==> config.mk <==
export PLATFORM = asap7
export DESIGN_NAME = mem_port_mux
export DESIGN_NICKNAME = d
export VERILOG_FILES = /design/src/rtl/mem_mux_pkg.sv /design/src/rtl/mem_outst_cnt.sv /design/src/rtl/mem_port_mux.sv
export SDC_FILE = /design/constraint.sdc
export NUM_CORES = 1
export LEC_CHECK = 0
export ABC_AREA = 0
export BUFFER_PORTS_ARGS = -buffer_cell BUFx4_ASAP7_75t_R
export CAP_MARGIN = 20
export CORE_AREA = 1.2 1.2 19.5 19.7
export CORNER = WC
export DETAILED_ROUTE_END_ITERATION = 10
export DIE_AREA = 0 0 20.7 20.9
export GPL_TIMING_DRIVEN = 0
export PLACE_DENSITY = 0.54
export SLEW_MARGIN = 10
export SYNTH_ARGS = -nofsm -noshare
export SYNTH_HDL_FRONTEND = slang
export SYNTH_HIERARCHICAL = 1
export SYNTH_MINIMUM_KEEP_SIZE = 0
export SYNTH_SLANG_ARGS = --single-unit
==> constraint.sdc <==
# times in ps, capacitances in fF
create_clock -name CLK -period 540 [get_ports CLK]
set_input_delay 108 -clock CLK [delete_from_list [all_inputs] [get_ports CLK]]
set_output_delay 108 -clock CLK [all_outputs]
set_load 5 [all_outputs]
==> src/rtl/mem_mux_pkg.sv <==
// Shared types and default sizing for the loader/processor memory port multiplexer.
package mem_mux_pkg;

    localparam int unsigned DEF_NCH       = 2;
    localparam int unsigned DEF_AW        = 32;
    localparam int unsigned DEF_DW        = 32;
    localparam int unsigned DEF_MAX_OUTST = 4;

    typedef enum logic [1:0] {
        INIT    = 2'd0,
        DRAIN_R = 2'd1,
        RUN     = 2'd2,
        DRAIN_I = 2'd3
    } mode_e;

endpackage

==> src/rtl/mem_outst_cnt.sv <==
// Per-channel outstanding-read counter with a sticky flag for read data nobody asked for.
module mem_outst_cnt
    import mem_mux_pkg::*;
#(
    parameter int unsigned MAX_OUTST = DEF_MAX_OUTST
) (
    input  logic clk,
    input  logic rst_n,
    input  logic i_inc,
    input  logic i_dec,
    output logic o_sat_c,
    output logic o_idle_c,
    output logic o_err
);

    localparam int unsigned CW = $clog2(MAX_OUTST + 1);

    logic [CW-1:0] r_cnt;
    logic          r_err;

    // A return with nothing outstanding is dropped from the count but flagged.
    always_ff @(posedge clk or negedge rst_n) begin
        if (!rst_n) begin
            r_cnt <= '0;
            r_err <= 1'b0;
        end else begin
            if (i_dec && (r_cnt == '0)) begin
                r_err <= 1'b1;
            end
            if (i_inc && !i_dec) begin
                r_cnt <= r_cnt + CW'(1);
            end else if (i_dec && !i_inc && (r_cnt != '0)) begin
                r_cnt <= r_cnt - CW'(1);
            end
        end
    end

    assign o_sat_c  = (r_cnt == CW'(MAX_OUTST));
    assign o_idle_c = (r_cnt == '0);
    assign o_err    = r_err;

endmodule

==> src/rtl/mem_port_mux.sv <==
// Hands the memory channels to either the loader or the processor, draining
// outstanding reads before ownership changes.
module mem_port_mux
    import mem_mux_pkg::*;
#(
    parameter int unsigned NCH       = DEF_NCH,
    parameter int unsigned AW        = DEF_AW,
    parameter int unsigned DW        = DEF_DW,
    parameter int unsigned MAX_OUTST = DEF_MAX_OUTST
) (
    input  logic              CLK,
    input  logic              RSTn,
    input  logic              ini,
    input  logic [NCH-1:0]    ini_PROC_REQ,
    input  logic [NCH-1:0]    ini_WE,
    input  logic [NCH*AW-1:0] ini_ADDR,
    input  logic [NCH*DW-1:0] ini_WDATA,
    output logic [NCH-1:0]    ini_MEM_RDY,
    output logic [NCH-1:0]    ini_VALID,
    output logic [NCH*DW-1:0] ini_RDATA,
    input  logic [NCH-1:0]    proc_req,
    input  logic [NCH-1:0]    we,
    input  logic [NCH*AW-1:0] addr,
    input  logic [NCH*DW-1:0] wdata,
    output logic [NCH-1:0]    mem_rdy,
    output logic [NCH-1:0]    valid,
    output logic [NCH*DW-1:0] rdata,
    output logic [NCH-1:0]    m_PROC_REQ,
    output logic [NCH-1:0]    m_WE,
    output logic [NCH*AW-1:0] m_ADDR,
    output logic [NCH*DW-1:0] m_WDATA,
    input  logic [NCH-1:0]    m_MEM_RDY,
    input  logic [NCH-1:0]    m_VALID,
    input  logic [NCH*DW-1:0] m_RDATA,
    output logic              proc_run,
    output logic [1:0]        mode,
    output logic [NCH-1:0]    err
);

    mode_e          r_state;
    mode_e          w_next;
    logic           r_proc_run;
    logic           w_ldr_own;
    logic           w_fwd;
    logic           w_all_idle;
    logic [NCH-1:0] w_sat;
    logic [NCH-1:0] w_idle;
    logic [NCH-1:0] w_rdy;
    logic [NCH-1:0] w_vld;
    logic [NCH-1:0] w_rd_acc;

    always_ff @(posedge CLK or negedge RSTn) begin
        if (!RSTn) begin
            r_state    <= INIT;
            r_proc_run <= 1'b0;
        end else begin
            r_state    <= w_next;
            r_proc_run <= (w_next == RUN);
        end
    end

    // Ownership follows the state; drain states block new requests until counts reach zero.
    always_comb begin
        w_next    = r_state;
        w_ldr_own = (r_state == INIT) || (r_state == DRAIN_R);
        w_fwd     = RSTn && ((r_state == INIT) || (r_state == RUN));
        case (r_state)
            INIT:    if (!ini) w_next = DRAIN_R;
            DRAIN_R: if (ini) w_next = INIT;
                     else if (w_all_idle) w_next = RUN;
            RUN:     if (ini) w_next = DRAIN_I;
            DRAIN_I: if (!ini) w_next = RUN;
                     else if (w_all_idle) w_next = INIT;
            default: w_next = INIT;
        endcase
    end

    assign w_all_idle = &w_idle;
    assign mode       = r_state;
    assign proc_run   = r_proc_run;

    // A saturated channel holds off every request so the owner never sees a silent accept.
    assign w_rdy      = {NCH{w_fwd}} & m_MEM_RDY & ~w_sat;
    assign m_PROC_REQ = {NCH{w_fwd}} & ~w_sat & (w_ldr_own ? ini_PROC_REQ : proc_req);
    assign m_WE       = w_ldr_own ? ini_WE    : we;
    assign m_ADDR     = w_ldr_own ? ini_ADDR  : addr;
    assign m_WDATA    = w_ldr_own ? ini_WDATA : wdata;
    assign w_rd_acc   = m_PROC_REQ & m_MEM_RDY & ~m_WE;

    assign w_vld       = {NCH{RSTn}} & m_VALID;
    assign ini_MEM_RDY = w_ldr_own ? w_rdy   : '0;
    assign mem_rdy     = w_ldr_own ? '0      : w_rdy;
    assign ini_VALID   = w_ldr_own ? w_vld   : '0;
    assign valid       = w_ldr_own ? '0      : w_vld;
    assign ini_RDATA   = w_ldr_own ? m_RDATA : '0;
    assign rdata       = w_ldr_own ? '0      : m_RDATA;

    for (genvar g = 0; g < NCH; g++) begin : g_ch
        mem_outst_cnt #(
            .MAX_OUTST (MAX_OUTST)
        ) u_cnt (
            .clk      (CLK),
            .rst_n    (RSTn),
            .i_inc    (w_rd_acc[g]),
            .i_dec    (m_VALID[g]),
            .o_sat_c  (w_sat[g]),
            .o_idle_c (w_idle[g]),
            .o_err    (err[g])
        );
    end

endmodule

==> flow_summary.yaml, run 1 <==
sta:
  layout_setup_ws_ps: 19.2
  final-hold-violation-count: 0
  hold_slack_ps: 47.3
  report.final.slew_viol_count: 0
  tns_ps: 0
  max_slew.worst_pin.slew_ps: 85.9
  post-route-min-period_ps: 521
  slew_headroom_pct: 73.2
  setup_viol: 0
  fin_crit_sh_pct: 96.4
  max_freq_ghz: 1.92
  rsz0062_at_grt: "false"
  finalClockSkew_ps: 2.36
finish:
  drive_gt1_share_pct: 82.2
  stdcell_count: 1278
  final_util_pct: 35.1
  layout_commonest_cell: "BUFx4"
  fill_cells: 1675
  area_growth_pct: 136
  layout.nets: 1480
  final_cell_mix: "BUFx4, AND2x2, AO21x1"
  antenna_cells: 0
route:
  via_per_inst: 5.83
  wirelength_um: 3580
  top_layer_used: "M6"
  vias: 7452
  drc: 0
  postRouteAntennaNets: 0
  routedWlPerCell_um: 2.80
  wl_m4_um: 664
  first_pass_iters: 4
  drtIter0Drc: 84
  m3_length_um: 1370
  wl_m2_um: 1080
worst_setup_path:
  crit_path_end_kind: "primary output"
  arrival_ps: 413
  cp_data_required_time_ps: 432
  crit_fanout: 10
  worstSetupPathType: "flop to primary output"
  critPathLaunchType: "flop"
  ff2ff_path_depth: 9
place:
  io_buffer_count: 607
  place_inst: 1273
  pre_cts_ws_ps: 50.3
  hpwl_um: 3250
  gp_congestion: 0.619
synth:
  netlist_instances: 524
  synth.ff_latch_count: 11
  synth.largest_area_cell: "AND2x2"
  synthSimpleGateAreaFrac_pct: 53.2
  yosysWarnings: 34
  yosys.area_share.adder_pct: 0
  synth-compound-area-share_pct: 27.3
  synth-xor-area-share_pct: 0.980
  synth_area_leaders: "AND2x2, AO21x1, DFFASRHQNx1"
  syn_area_per_cell_um2: 0.0937
  yosysSeqAreaShare_pct: 8.49
  netlist_area_um2: 49.1
  synth_comb_area_leader: "simple AND/OR/NAND/NOR gates"
  yosysTopAreaCellShare_pct: 46.8
  synth.distinct_cells: 23
die:
  start_util_pct: 14.9
  placementRows: 67
  core-area_um2: 330
  dieArea_um2: 433
  chipHeight_um: 20.9
  io_pins: 608
  die_w_um: 20.7
flow_run:
  maxCapViolCount: 0
clock_network:
  clk_latency_ps: 68
  cts_hold_buf: 0
  cts-root-buf: "BUFx4"
  htree_levels: 1
  clk_pin_slew_ps: 23
  cts_buffer_depth: 2
  cts.sinks: 11
  cts_buffers: 3
  cts_tree: "done"
pwr:
  vdd_ir_drop_max_mv: 1.42
  p_leak_nw: 1870
  power.density_nw_per_um2: 8960
global_routing:
  grt_pass1_wl_um: 4970
  grt_usage_pct: 9.48
  grt_pass1_vias: 7599
  grt_max_degree: 20
  grt.overflow.total: 0
run_status:
  status: "complete, no violations"
worst_hold_path:
  hp-class: "primary input to asynchronous set/reset pin"
## worst paths after layout
kind                                                          from                                  to  slack (ps)
min in group CLK                                               ini                   mode[1]$_DFF_PN0_          63
worst min-delay path                                          RSTn     g_ch[1].u_cnt/o_err$_DFFE_PN0P_          47
worst max-delay path                             mode[1]$_DFF_PN0_                         m_WDATA[56]          19
max in group asynchronous                                     RSTn  g_ch[0].u_cnt/r_cnt[1]$_DFFE_PN0P_         472
worst max register to register  g_ch[1].u_cnt/r_cnt[2]$_DFFE_PN0P_  g_ch[1].u_cnt/r_cnt[2]$_DFFE_PN0P_          51
worst min register to register     g_ch[1].u_cnt/o_err$_DFFE_PN0P_     g_ch[1].u_cnt/o_err$_DFFE_PN0P_         100
## where the power goes
group	switching [mW]	internal (mW)	total, mW
clock	0.00594	0.00918	0.0151
combinational	0.527	0.473	1.00
sequential	0.00239	0.0186	0.0210
## kinds of logic (layout without fill, tap and decap cells)
family,after synthesis,after routing
flip-flops,11,11
AO/OA/AOI/OAI,149,149
buffers and inverters,62,674
XOR/XNOR,3,3
other,3,11
AND/OR/NAND/NOR,296,296
## timing repair
item                       in CTS  in global routing
gates cloned                    0                  0
pin swaps                       0                  0
setup endpoints to repair      22                  1
resized for setup               0                  1
setup buffers                   1                  0
## state kept, by name (all words and copies together) (netlist names)
| register | count |
|---|---|
| mode | 2 |
| proc_run | 1 |
| g_ch.u_cnt/o_err | 2 |
| g_ch.u_cnt/r_cnt | 6 |
## cell type report
type	instances	area [µm²]	share of cell area, %
Clock buffer	4	0.379	0.327
Tap cell	134	3.91	3.37
Sequential cell	11	4.17	3.60
Timing Repair Buffer	608	62.1	53.6
Multi-Input combinational cell	448	40.1	34.6
Buffer	48	4.13	3.56
Inverter	14	0.656	0.566
Tie cell	11	0.481	0.415
## layer usage
layer  vias to the layer above  track usage [%]
M7                           -                0
M6                           0                0
M5                           2             6.60
M4                         312             8.26
M3                         788             16.4
M2                        3426             16.2
M1                        2924                -
## critical path: stages, from the launching register on
cell	delay (ps)
DFFASRHQNx1	92
BUFx6f	38
BUFx6f	33
BUFx2	48
AND2x2	41
AO21x1	37
BUFx4	50
## per-stage QoR
step,power [mW],area (µm²)
6_report,1.04,116
5_1_grt,1.08,116
4_1_cts,1.05,116
2_1_floorplan,0.642,49.5
3_5_place_dp,1.03,115
3_3_place_gp,1.03,115
## Yosys cell counts, drive strengths merged
| library cell | count |
|---|---|
| AND2 | 263 |
| AND3 | 14 |
| AND4 | 7 |
| AO21 | 138 |
| AOI21 | 2 |
| AOI211 | 2 |
| BUF | 48 |
| DFFASRHQN | 11 |
| INV | 14 |
| NAND2 | 4 |
| NOR2 | 4 |
| OA21 | 3 |
| OA211 | 2 |
| OAI21 | 2 |
| OR3 | 2 |
| OR5 | 2 |
| TIEHI | 3 |
| XNOR2 | 1 |
| XOR2 | 2 |
Note: power is estimated with default switching activity, not from simulation.
==> run 2: changes to the inputs <==
--- a/config.mk
+++ b/config.mk
@@ -8,15 +8,14 @@
 export ABC_AREA = 0
 export BUFFER_PORTS_ARGS = -buffer_cell BUFx4_ASAP7_75t_R
 export CAP_MARGIN = 20
-export CORE_AREA = 1.2 1.2 19.5 19.7
+export CORE_AREA = 1.2 1.2 19.6 19.8
 export CORNER = WC
+export CTS_CLUSTER_DIAMETER = 20
 export DETAILED_ROUTE_END_ITERATION = 10
-export DIE_AREA = 0 0 20.7 20.9
+export DIE_AREA = 0 0 20.8 21
 export GPL_TIMING_DRIVEN = 0
 export PLACE_DENSITY = 0.54
 export SLEW_MARGIN = 10
 export SYNTH_ARGS = -nofsm -noshare
 export SYNTH_HDL_FRONTEND = slang
-export SYNTH_HIERARCHICAL = 1
-export SYNTH_MINIMUM_KEEP_SIZE = 0
 export SYNTH_SLANG_ARGS = --single-unit
==> flow_summary.yaml, run 2 <==
clock_network:
  clk_pin_slew_ps: 24
  cts_buffers: 3
  htree_levels: 1
  cts_buffer_depth: 2
  cts_tree: "done"
  cts-root-buf: "BUFx4"
  clk_latency_ps: 69
  cts_hold_buf: 0
  cts.sinks: 11
synth:
  netlist_area_um2: 49.6
  synth.largest_area_cell: "AND2x2"
  synthArstFlopShare_pct: 100
  yosysTopAreaCellShare_pct: 46.9
  synth.most_common_cell: "AND2x2"
  synth_area_leaders: "AND2x2, AO21x1, DFFASRHQNx1"
  synth_ff_type: "DFFASRHQNx1"
  ys_top_cells_by_count: "AND2x2, AO21x1, BUFx2, INVx1"
  synth.ff_latch_count: 11
  yosysWarnings: 1
  synth.distinct_cells: 29
  syn_area_per_cell_um2: 0.0932
  netlist_instances: 532
  yosysSeqAreaShare_pct: 8.41
finish:
  layout_commonest_cell: "BUFx4"
  drive_gt1_share_pct: 82.0
  area_growth_pct: 141
  final_cell_mix: "BUFx4, AND2x2, AO21x1"
  top_register: "g_ch.u_cnt.r_cnt"
  layout.nets: 1498
  antenna_cells: 0
  largest_reg_flops: 6
  fill_cells: 1694
  stdcell_count: 1298
worst_setup_path:
  crit_path_end_kind: "primary output"
  cp_data_required_time_ps: 432
  worstSetupPathType: "flop to primary output"
  crit_fanout: 7
  critPathLaunchType: "flop"
  arrival_ps: 420
global_routing:
  grt_pass1_wl_um: 4880
  grt_max_degree: 19
  grt.overflow.total: 0
  grt_pass1_vias: 7387
  grt_usage_pct: 9.23
route:
  drc: 0
  vias: 7673
  postRouteAntennaNets: 0
  first_pass_iters: 3
  wirelength_um: 3610
  drtIter0Drc: 83
  routedWlPerCell_um: 2.78
  via_per_inst: 5.91
sta:
  hold_slack_ps: 44.8
  finalClockSkew_ps: 2.89
  slew_headroom_pct: 70.8
  max_slew.worst_pin.slew_ps: 93.5
  rsz0062_at_grt: "true"
  final-hold-violation-count: 0
  report.final.slew_viol_count: 0
  fin_crit_sh_pct: 97.7
  max_freq_ghz: 1.90
  post-route-min-period_ps: 528
  setup_viol: 0
pwr:
  vdd_ir_drop_max_mv: 1.57
  p_leak_nw: 1940
  cellInternalPower_mw: 0.539
  switchingPower_mw: 0.539
  p_comb_share_pct: 95.6
  p_clk_share_pct: 1.4
  power.density_nw_per_um2: 9020
  seqPwrFrac_pct: 2.9
  p_sw_share_pct: 49.9
place:
  gp_congestion: 0.633
  io_buffer_count: 606
  hpwl_um: 3240
  place_inst: 1284
worst_hold_path:
  hp-class: "primary input to asynchronous set/reset pin"
die:
  io_pins: 608
  dieArea_um2: 437
  die_w_um: 20.8
  core-area_um2: 336
  placementRows: 68
  start_util_pct: 14.8
  chipHeight_um: 21
flow_run:
  maxCapViolCount: 0
run_status:
  status: "complete, no violations"
[run 2: cell count changes after synthesis, moves of 3 or more]
cell	previous run	this run
AOI21x1	2	6
AO21x1	138	135
BUFx6f	7	1
AND2x2	263	266
AND4x1	7	2
BUFx3	7	2
AND3x2	4	0
BUFx2	34	50
[run 2: cell families (layout without fill, tap and decap cells)]
logic type,count (synthesis),in the layout,synth area share (%)
xor gates and xnor gates,3,3,0.970
AOI/OAI and AO/OA,155,155,28.6
buffers and inverters,67,687,9.26
and+or+nand+nor,295,295,52.6
other,1,11,0.0882
DFF,11,11,8.41
[run 2: timing repair]
action / CTS / global route
gates cloned: 0 / 2
endpoints found under the setup margin: 266 / 238
pin swaps: 0 / 0
setup buffers: 6 / 2
resized for setup: 48 / 52
[run 2: through the flow]
step                worst slack, ps  utilization (%)  total power, mW  TNS, ps  instance area [µm²]
detailed placement            -21.3             34.5             1.02     -393                  116
global route                  -3.50             35.6             1.12    -27.6                  120
finish                         12.3             35.6             1.08        0                  120
CTS                           -11.0             35.0             1.06     -288                  118
floorplan                      81.5                -            0.639        0                 50.0
global placement              -23.7             34.5             1.02     -466                  116
[run 2: path summary, 6_finish.rpt]
kind / startpoint / to / slack (ps) / cells past startpoint
hold reg to reg: g_ch[1].u_cnt.o_err$_DFFE_PN0P_ / g_ch[1].u_cnt.o_err$_DFFE_PN0P_ / 100 / 2
setup / recovery: mode[1]$_DFF_PN0_ / m_ADDR[58] / 12 / 6
hold / removal: RSTn / g_ch[0].u_cnt.o_err$_DFFE_PN0P_ / 45 / 1
max in group asynchronous: RSTn / g_ch[1].u_cnt.r_cnt[0]$_DFFE_PN0P_ / 474 / 1
min in group CLK: ini / proc_run$_DFF_PN0_ / 60 / 2
setup reg to reg: mode[1]$_DFF_PN0_ / g_ch[1].u_cnt.r_cnt[2]$_DFFE_PN0P_ / 80 / 8
[run 2: power by group through the flow]
stage	clock (mW)	combinational, mW	sequential (mW)
final	0.0155	1.03	0.0315
after global routing	0.0164	1.07	0.0322
after CTS	0.0157	1.01	0.0315
after detailed placement	0	0.986	0.0321
after global placement	0	0.989	0.0322
after floorplan	0	0.608	0.0307
[run 2: layer usage]
layer / up-vias / global-route usage (%) / wire [µm]
M6: 0 / 0 / 0
M5: 2 / 7.14 / 562
M4: 438 / 5.82 / 506
M2: 3497 / 18.0 / 1210
M1: 2967 / - / -
M7: - / 0 / 0
M3: 769 / 15.3 / 1330
[run 2: worst max-delay path, stage by stage (launching register included)]
cell	delay (ps)
DFFASRHQNx1	117
BUFx6f	46
BUFx6f	35
BUFx3	37
AND2x2	33
AO21x1	32
BUFx4	48
[run 2: layout make-up]
type,count,area (µm²),area share [%]
plain buffers,53,6.23,5.20
clock buffers,4,0.379,0.317
inverters,14,0.627,0.524
multi-input cells,453,40.9,34.1
flip-flops and latches,11,4.17,3.49
well taps,136,3.97,3.32
tie cells,11,0.481,0.402
repair buffers,616,62.9,52.6
==> run 3: changes to the inputs <==
--- a/config.mk
+++ b/config.mk
@@ -14,6 +14,7 @@
 export DETAILED_ROUTE_END_ITERATION = 10
 export DIE_AREA = 0 0 20.8 21
 export GPL_TIMING_DRIVEN = 0
+export MAX_ROUTING_LAYER = M5
 export PLACE_DENSITY = 0.54
 export SLEW_MARGIN = 10
 export SYNTH_ARGS = -nofsm -noshare
==> flow_summary.yaml, run 3 (same netlist as run 2, synthesis figures left out) <==
run_status:
  status: "complete, no violations"
route:
  vias: 7623
  drtIter0Drc: 93
  first_pass_iters: 4
  routedWlPerCell_um: 2.77
  via_per_inst: 5.88
  drc: 0
  wirelength_um: 3590
  postRouteAntennaNets: 0
clock_network:
  cts_tree: "done"
  clk_pin_slew_ps: 25
  htree_levels: 1
  cts-root-buf: "BUFx4"
  cts_buffer_depth: 2
  cts.sinks: 11
  cts_buffers: 3
  clk_latency_ps: 69
worst_setup_path:
  path_depth: 6
  crit_path_frequent_cell: "BUFx6f"
  path_buf_inv: 4
  crit_path_top_delay_cell: "DFFASRHQNx1"
  slowest_delay_ps: 117
  crit_fanout: 10
  crit_family: "buffers and inverters"
  crit_path_end_kind: "primary output"
  worstSetupPathType: "flop to primary output"
  ff2ff_path_depth: 8
  critPathLaunchType: "flop"
  crit_chain: "BUFx6f -> BUFx6f -> BUFx6f -> AND2x2 -> AO21x1 -> BUFx4"
  cp_data_required_time_ps: 432
  arrival_ps: 420
sta:
  max_slew.worst_pin.slew_ps: 93.6
  max_freq_ghz: 1.89
  setup_viol: 0
  post-route-min-period_ps: 528
  fin_crit_sh_pct: 97.9
  hold_slack_ps: 43.8
  rsz0062_at_grt: "true"
  finalClockSkew_ps: 3.18
  slew_headroom_pct: 70.7
  final-hold-violation-count: 0
  report.final.slew_viol_count: 0
die:
  placementRows: 68
  chipHeight_um: 21
  core-area_um2: 336
  dieArea_um2: 437
  io_pins: 608
  start_util_pct: 14.8
  die_w_um: 20.8
global_routing:
  grt_pass1_wl_um: 4870
  grt_max_degree: 19
  grt_usage_pct: 12.0
  grt.overflow.total: 0
  grt_pass1_vias: 7365
worst_hold_path:
  hp-class: "primary input to asynchronous set/reset pin"
pwr:
  power.density_nw_per_um2: 9010
  vdd_ir_drop_max_mv: 1.57
  p_leak_nw: 1940
finish:
  layout.nets: 1497
  largest_reg_flops: 6
  area_growth_pct: 141
  fill_cells: 1695
  layout_commonest_cell: "BUFx4"
  final_cell_mix: "BUFx4, AND2x2, AO21x1"
  stdcell_count: 1297
  antenna_cells: 0
  drive_gt1_share_pct: 82.0
  top_register: "g_ch.u_cnt.r_cnt"
place:
  gp_congestion: 0.679
  io_buffer_count: 606
  hpwl_um: 3240
  place_inst: 1284
flow_run:
  maxCapViolCount: 0
## run 3: repair_timing
item | CTS | global route
setup buffers | 6 | 2
gates cloned | 0 | 1
endpoints found under the setup margin | 266 | 236
hold buffers | 0 | 0
resized for setup | 48 | 52
endpoints found under the hold margin | 0 | 0
## run 3: worst paths after layout
check	start	end	slack, ps
setup / recovery	mode[1]$_DFF_PN0_	m_ADDR[41]	12
hold / removal	RSTn	g_ch[0].u_cnt.o_err$_DFFE_PN0P_	44
setup reg to reg	mode[1]$_DFF_PN0_	g_ch[1].u_cnt.r_cnt[2]$_DFFE_PN0P_	82
hold reg to reg	g_ch[1].u_cnt.o_err$_DFFE_PN0P_	g_ch[1].u_cnt.o_err$_DFFE_PN0P_	99
max in group asynchronous	RSTn	g_ch[1].u_cnt.r_cnt[2]$_DFFE_PN0P_	473
min in group CLK	ini	proc_run$_DFF_PN0_	60
## run 3: metrics by stage
step | setup slack, ps | power (mW) | setup TNS [ps] | util (%) | instance area, µm²
final | 11.6 | 1.08 | 0 | 35.6 | 120
after global routing | -4.14 | 1.12 | -27.9 | 35.6 | 120
after CTS | -11.0 | 1.06 | -293 | 35.0 | 118
after detailed placement | -21.4 | 1.02 | -397 | 34.5 | 116
after global placement | -23.8 | 1.02 | -470 | 34.5 | 116
after floorplan | 81.5 | 0.639 | 0 | - | 50.0
## run 3: power by group
| part | leakage [nW] | internal [mW] | switching [mW] |
|---|---|---|---|
| clock network | 5.89 | 0.00919 | 0.00641 |
| registers | 25.6 | 0.0243 | 0.00725 |
| logic | 1910 | 0.505 | 0.524 |
## run 3: worst register-to-register path, stage by stage (launching register included)
cell and delay (ps):
DFFASRHQNx1 117, INVx2 27, BUFx6f 38, AOI21x1 24, BUFx2 33, BUFx2 33
OR5x1 93, AND2x2 45, AOI211x1 20
## run 3: routing by layer
metal / vias to the layer above / wire length (µm) / GRT usage (%)
M7: - / 0 / -
M5: 0 / 524 / 6.55
M1: 2965 / - / -
M4: 424 / 441 / 4.63
M6: 0 / 0 / -
M2: 3469 / 1270 / 19.1
M3: 765 / 1360 / 15.6
## run 3: final cells by class
class	instances	area, µm²	area share [%]
flip-flops and latches	11	4.17	3.49
inverters	14	0.627	0.524
clock buffers	4	0.379	0.317
multi-input cells	453	40.9	34.2
well taps	136	3.97	3.32
tie cells	11	0.481	0.402
repair buffers	615	62.9	52.6
plain buffers	53	6.23	5.21
